<file path="src/rtl/bsram_ctrl_pkg.sv">
// bsram_ctrl_pkg: shared types, widths and the byte-merge helper
// for the two-port Gowin_SP BSRAM bus controller.
package bsram_ctrl_pkg;

   localparam int DATA_W    = 32;
   localparam int MASK_W    = 4;
   localparam int NUM_PORTS = 2;
   localparam int PORT_W    = $clog2(NUM_PORTS);

   typedef enum logic [2:0] {
      IDLE,
      RD_ADDR,
      RD_OUT,
      RD_CAP,
      WR,
      DONE
   } state_t;

   function automatic logic [DATA_W-1:0] merge_bytes(
      input logic [DATA_W-1:0] old_w,
      input logic [DATA_W-1:0] new_w,
      input logic [MASK_W-1:0] mask
   );
      logic [DATA_W-1:0] m;
      m = old_w;
      for (int i = 0; i < MASK_W; i++) begin
         if (mask[i]) m[8*i +: 8] = new_w[8*i +: 8];
      end
      return m;
   endfunction

endpackage

</file>
<file path="src/rtl/bsram_rr_arbiter.sv">
// bsram_rr_arbiter: two-way round-robin picker. Priority moves only
// when the controller reports a finished access through upd.
module bsram_rr_arbiter
   import bsram_ctrl_pkg::*;
(
   input  logic                 clock,
   input  logic                 reset,
   input  logic [NUM_PORTS-1:0] req,
   input  logic                 en,
   input  logic                 upd,
   input  logic [PORT_W-1:0]    upd_id,
   output logic                 gnt,
   output logic [PORT_W-1:0]    gnt_id
);

   logic [PORT_W-1:0] last;

   // last starts at port 1 so port 0 wins the first contested grant
   always_ff @(posedge clock or posedge reset) begin
      if (reset)    last <= PORT_W'(1);
      else if (upd) last <= upd_id;
   end

   always_comb begin
      gnt    = en && (|req);
      gnt_id = '0;
      unique case (req)
         2'b01:   gnt_id = PORT_W'(0);
         2'b10:   gnt_id = PORT_W'(1);
         2'b11:   gnt_id = ~last;
         default: gnt_id = '0;
      endcase
   end

endmodule

</file>
<file path="src/rtl/bsram_bus_controller.sv">
// bsram_bus_controller: shares one Gowin_SP BSRAM between two requesters,
// sequencing its registered-output read pipeline and RMW byte writes.
module bsram_bus_controller
   import bsram_ctrl_pkg::*;
#(
   parameter int ADDRESS_SIZE = 15,
   parameter int RAM_AW       = 11
) (
   input  logic                                   clock,
   input  logic                                   reset,
   input  logic [NUM_PORTS-1:0]                   req,
   input  logic [NUM_PORTS-1:0][ADDRESS_SIZE-1:0] addr,
   input  logic [NUM_PORTS-1:0]                   wr,
   input  logic [NUM_PORTS-1:0][MASK_W-1:0]       wmask,
   input  logic [NUM_PORTS-1:0][DATA_W-1:0]       wdata,
   output logic [NUM_PORTS-1:0]                   ready,
   output logic                                   err,
   output logic [DATA_W-1:0]                      rdata,
   output logic                                   ram_ce,
   output logic                                   ram_oce,
   output logic                                   ram_wre,
   output logic                                   ram_reset,
   output logic [RAM_AW-1:0]                      ram_ad,
   output logic [DATA_W-1:0]                      ram_din,
   input  logic [DATA_W-1:0]                      ram_dout
);

   state_t              state, n_state;
   logic [PORT_W-1:0]   port, n_port;
   logic                l_wr, n_wr;
   logic [MASK_W-1:0]   l_mask, n_mask;
   logic [DATA_W-1:0]   l_wdata, n_wdata;

   logic [NUM_PORTS-1:0] n_ready;
   logic                 n_err;
   logic [DATA_W-1:0]    n_rdata;
   logic                 n_ce, n_oce, n_wre;
   logic [RAM_AW-1:0]    n_ad;
   logic [DATA_W-1:0]    n_din;

   logic                    gnt;
   logic [PORT_W-1:0]       gnt_id;
   logic [ADDRESS_SIZE-1:0] g_addr;
   logic                    g_oor;
   logic                    unused_lo;

   assign g_addr    = addr[gnt_id];
   assign g_oor     = |g_addr[ADDRESS_SIZE-1:RAM_AW+2];
   assign unused_lo = ^g_addr[1:0];

   bsram_rr_arbiter u_arb (
      .clock  (clock),
      .reset  (reset),
      .req    (req),
      .en     (state == IDLE),
      .upd    (state == DONE),
      .upd_id (port),
      .gnt    (gnt),
      .gnt_id (gnt_id)
   );

   // Outputs are computed for the state being entered, then registered.
   always_comb begin
      n_state = state;
      n_port  = port;
      n_wr    = l_wr;
      n_mask  = l_mask;
      n_wdata = l_wdata;
      n_ready = '0;
      n_err   = 1'b0;
      n_rdata = rdata;
      n_ce    = 1'b0;
      n_oce   = 1'b0;
      n_wre   = 1'b0;
      n_ad    = ram_ad;
      n_din   = ram_din;
      unique case (state)
         IDLE: begin
            if (gnt) begin
               n_port  = gnt_id;
               n_wr    = wr[gnt_id];
               n_mask  = wmask[gnt_id];
               n_wdata = wdata[gnt_id];
               if (g_oor) begin
                  n_state         = DONE;
                  n_ready[gnt_id] = 1'b1;
                  n_err           = 1'b1;
               end else if (wr[gnt_id] && (&wmask[gnt_id])) begin
                  n_state = WR;
                  n_ce    = 1'b1;
                  n_wre   = 1'b1;
                  n_ad    = g_addr[RAM_AW+1:2];
                  n_din   = wdata[gnt_id];
               end else begin
                  n_state = RD_ADDR;
                  n_ce    = 1'b1;
                  n_ad    = g_addr[RAM_AW+1:2];
               end
            end
         end
         RD_ADDR: begin
            n_state = RD_OUT;
            n_oce   = 1'b1;
         end
         RD_OUT: begin
            n_state = RD_CAP;
         end
         RD_CAP: begin
            if (l_wr) begin
               n_state = WR;
               n_ce    = 1'b1;
               n_wre   = 1'b1;
               n_din   = merge_bytes(ram_dout, l_wdata, l_mask);
            end else begin
               n_state       = DONE;
               n_rdata       = ram_dout;
               n_ready[port] = 1'b1;
            end
         end
         WR: begin
            n_state       = DONE;
            n_ready[port] = 1'b1;
         end
         DONE: begin
            n_state = IDLE;
         end
         default: begin
            n_state = IDLE;
         end
      endcase
   end

   always_ff @(posedge clock or posedge reset) begin
      if (reset) begin
         state     <= IDLE;
         port      <= '0;
         l_wr      <= 1'b0;
         l_mask    <= '0;
         l_wdata   <= '0;
         ready     <= '0;
         err       <= 1'b0;
         rdata     <= '0;
         ram_ce    <= 1'b0;
         ram_oce   <= 1'b0;
         ram_wre   <= 1'b0;
         ram_ad    <= '0;
         ram_din   <= '0;
         ram_reset <= 1'b1;
      end else begin
         state     <= n_state;
         port      <= n_port;
         l_wr      <= n_wr;
         l_mask    <= n_mask;
         l_wdata   <= n_wdata;
         ready     <= n_ready;
         err       <= n_err;
         rdata     <= n_rdata;
         ram_ce    <= n_ce;
         ram_oce   <= n_oce;
         ram_wre   <= n_wre;
         ram_ad    <= n_ad;
         ram_din   <= n_din;
         ram_reset <= 1'b0;
      end
   end

endmodule
</file>
<file path="config.mk">
export PLATFORM = ihp-sg13g2
export DESIGN_NAME = bsram_bus_controller
export DESIGN_NICKNAME = d
export VERILOG_FILES = /design/src/rtl/bsram_ctrl_pkg.sv /design/src/rtl/bsram_rr_arbiter.sv /design/src/rtl/bsram_bus_controller.sv
export SDC_FILE = /design/constraint.sdc
export NUM_CORES = 1
export LEC_CHECK = 0
export BUFFER_PORTS_ARGS = -buffer_cell sg13g2_buf_2
export CAP_MARGIN = 20
export CORE_ASPECT_RATIO = 0.9
export CORE_MARGIN = 24
export CORE_UTILIZATION = 45
export CTS_CLUSTER_DIAMETER = 120
export DETAILED_ROUTE_END_ITERATION = 8
export GPL_TIMING_DRIVEN = 0
export PLACE_DENSITY = 0.69
export SLEW_MARGIN = 20
export SYNTH_ARGS = -nofsm -noshare
export SYNTH_HDL_FRONTEND = slang
export SYNTH_HIERARCHICAL = 1
export SYNTH_SLANG_ARGS = --single-unit
export TNS_END_PERCENT = 1
</file>
<file path="constraint.sdc">
create_clock -name clock -period 5.71 [get_ports clock]
set_clock_uncertainty 0.1 [all_clocks]
set_input_delay 0.2855 -clock clock [delete_from_list [all_inputs] [get_ports clock]]
set_output_delay 0.2855 -clock clock [all_outputs]
set_load 0.02 [all_outputs]
</file>
==> flow_summary.ini <==
[layout]
seqCellArea_um2 = 6070
stdcell_area_um2 = 15300
fin_util_pct = 64.1
drive_gt1_share_pct = 34.7
final_nets = 1017
area_growth_pct = 36.8
antenna_cells = 0
fillers = 1149
multi_input_area_um2 = 4430

[grt]
grt_pass1_vias = 5566
antenna_found_initial = 0
grt_pass1_wl_mm = 42.8
grt_max_degree = 17
grt_overflow = 0
grt_use_total_pct = 9.24

[timing]
slew_headroom_pct = 87.3
rsz0062_at_grt = false
slew_violations = 0
fin_crit_ns = 2.08
worst-slew-pin-transition_ns = 0.320
setup_tns_ns = 0
period_share_pct = 36.5
layout_setup_ws_ns = 3.63
hold_viol = 0
fmax_mhz = 480
setup_viol = 0
drv_fanout = 1

[yosys]
synth-main-ff-cell = dfrbpq_1
yosysWarnings = 4
synth_comb_area_leader = multiplexers
synth_nets = 682
ys_ff_latch = 124
netlist_top_cells_area = dfrbpq_1 54%, mux2_1 21%, o21ai_1 4.2%, a21oi_1 4.1%, nand2b_1 2.9%
ys_top_cells_by_count = 130 x mux2_1, 124 x dfrbpq_1, 52 x o21ai_1
synth_top_cell_area_share_pct = 54.4
synth_mux_area_share_pct = 21.1
synth.most_common_cell = mux2_1
ys_types = 31
synth_xor_xnor_area_share_pct = 0.260
yosysSeqAreaShare_pct = 54.4
synthCells = 542
yosys.area_share.simple_pct = 9.33
netlist_area_um2 = 11200
avgSynthCellArea_um2 = 20.6
synth_top_cell_by_area = dfrbpq_1
synth-compound-area-share_pct = 8.90

[worst_setup_path]
startpoint_type = flop
cp-end-kind = flop
max_stage_delay_ns = 0.28
crit_type = flop to flop
cp_max_fo = 8
critPathMostFrequentCell = buf_1
critPathTopFamily = buffers and inverters
crit_slowest_cell = buf_1
crit_buf_inv = 7
cp.arrival_ns = 2.22
worstPathCellList = nand2b_1 -> and2_1 -> buf_8 -> buf_4 -> buf_1 -> buf_2 -> buf_1 -> buf_1 -> buf_1 -> a21oi_1 -> o21ai_1
cp.required_ns = 5.85

[cts]
cts_tree = done
cts_hold_buf = 6
cts_buffer_depth = 3
cts_sinks = 124
numCtsBuffers = 49
cts_max_level = 5
clock-root-buffer = buf_8
clk_latency_ns = 0.37
path_clk_slew_ns = 0.02
cts_resized = 0
cts_setup_buffers = 0

[detailed_routing]
wire_per_inst_um = 34.2
drt-pass1-iter-count = 4
routed_wl_mm = 30.1
drt_first_iter_violations = 250
antenna_left = 0
drc = 0
vias_per_cell = 5.93
vias = 5209

[power_and_ir_drop]
p_total_mw = 4.34
leakagePower_nw = 674
p_per_area_nw_per_um2 = 284
peakVddDrop_mv = 2.37

[status]
violations = fanout limit
status = complete, but fails checks

[job]
cap_violations = 0

[hold_path]
min_path_type = input port to asynchronous set/reset pin

[floorplan]
die_x_um = 214
die-area_um2 = 42300
io_pins = 222
well_tap_count = 0
num_rows = 38
dieHeight_um = 198
core_um2 = 23900
start_util_pct = 46.9

[place]
port_buffers = 217
placed_cell_area_um2 = 13500
hpwl_mm = 24.0
place_congestion = 0.581
post-place-ws_ns = 3.45
## path summary, 6_finish.rpt
| check | start | end | slack (ns) | cells after the start |
|---|---|---|---|---|
| setup / recovery | u_arb/last$_DFFE_PP1P_ | l_mask[2]$_DFFE_PP0P_ | 3.63 | 11 |
| hold / removal | reset | u_arb/last$_DFFE_PP1P_ | 0.02 | 2 |
| setup reg to reg | u_arb/last$_DFFE_PP1P_ | l_mask[2]$_DFFE_PP0P_ | 3.63 | 11 |
| hold reg to reg | ram_ad[10]$_DFFE_PP0P_ | ram_ad[10]$_DFFE_PP0P_ | 0.18 | 2 |
| max in group asynchronous | reset | ram_ad[3]$_DFFE_PP0P_ | 4.39 | 6 |
| min in group clock | ram_dout[4] | rdata[4]$_DFFE_PP0P_ | 0.02 | 2 |
## worst reg2reg max path, stage delays in order, from the launching register on
cell      delay (ns)
dfrbpq_1        0.18
nand2b_1        0.07
and2_1          0.10
buf_8           0.08
buf_4           0.10
buf_1           0.28
buf_2           0.19
buf_1           0.24
buf_1           0.16
buf_1           0.19
a21oi_1         0.16
o21ai_1         0.10
## area by class of cell
type                            instances  share of cell area, %
Tie cell                                1                 0.0475
Sequential cell                       124                   39.7
Clock buffer                           49                   9.84
Clock inverter                          4                  0.142
Buffer                                 43                   3.95
Timing Repair Buffer                  284                   16.9
Inverter                               11                  0.427
Multi-Input combinational cell        363                   28.9
## registers in the layout, summed over array words and instances (netlist names)
| name | cells |
|---|---|
| err | 1 |
| ram_din | 32 |
| port | 1 |
| l_wr | 1 |
| ready | 2 |
| l_mask | 4 |
| ram_oce | 1 |
| ram_ad | 11 |
| rdata | 32 |
| ram_ce | 1 |
| ram_reset | 1 |
| ram_wre | 1 |
| l_wdata | 32 |
| u_arb/last | 1 |
| state | 3 |
## cells by family after synthesis
| kind of cell | Yosys count |
|---|---|
| flip-flops | 124 |
| other | 1 |
| AND/OR/NAND/NOR | 123 |
| AO/OA/AOI/OAI | 108 |
| XOR/XNOR | 2 |
| multiplexers | 130 |
| buffers and inverters | 54 |
## through the flow
step,hold slack [ns],instances
final,0.0218,879
after global routing,0.000217,879
after CTS,0.000103,869
after detailed placement,0.177,810
after global placement,0.172,759
after floorplan,0.175,542
## report_power, final
| part | internal [mW] | switching [mW] |
|---|---|---|
| registers | 1.76 | 0.134 |
| clock network | 0.831 | 0.333 |
| logic | 0.645 | 0.637 |
| total | 3.24 | 1.10 |
## per-layer routing
metal	track usage [%]	vias up	routed length, um
Metal5	0	-	41
Metal4	0.0312	3	451
Metal3	15.7	106	13800
Metal2	21.9	2432	15700
Metal1	-	2668	-
## cell usage in the layout (no fill, tap or decap)
cell,instances
buf_2,236
mux2_1,130
dfrbpq_1,124
buf_1,62
o21ai_1,52
a21oi_1,51
buf_8,40
nor2_1,39
nand2b_1,36
buf_16,19
nor2b_1,17
nand2_1,17
dlygate4sd3_1,15
inv_1,14
buf_4,4
a22oi_1,3
nor3_1,3
nand2_2,2
and3_1,2
nand3b_1,1
nor2_2,1
inv_4,1
a21oi_2,1
and4_1,1
nor3_2,1
xor2_1,1
xnor2_1,1
nand3_1,1
a21o_1,1
or2_1,1
tiehi,1
and2_1,1
(Power assumes the default switching activity.)
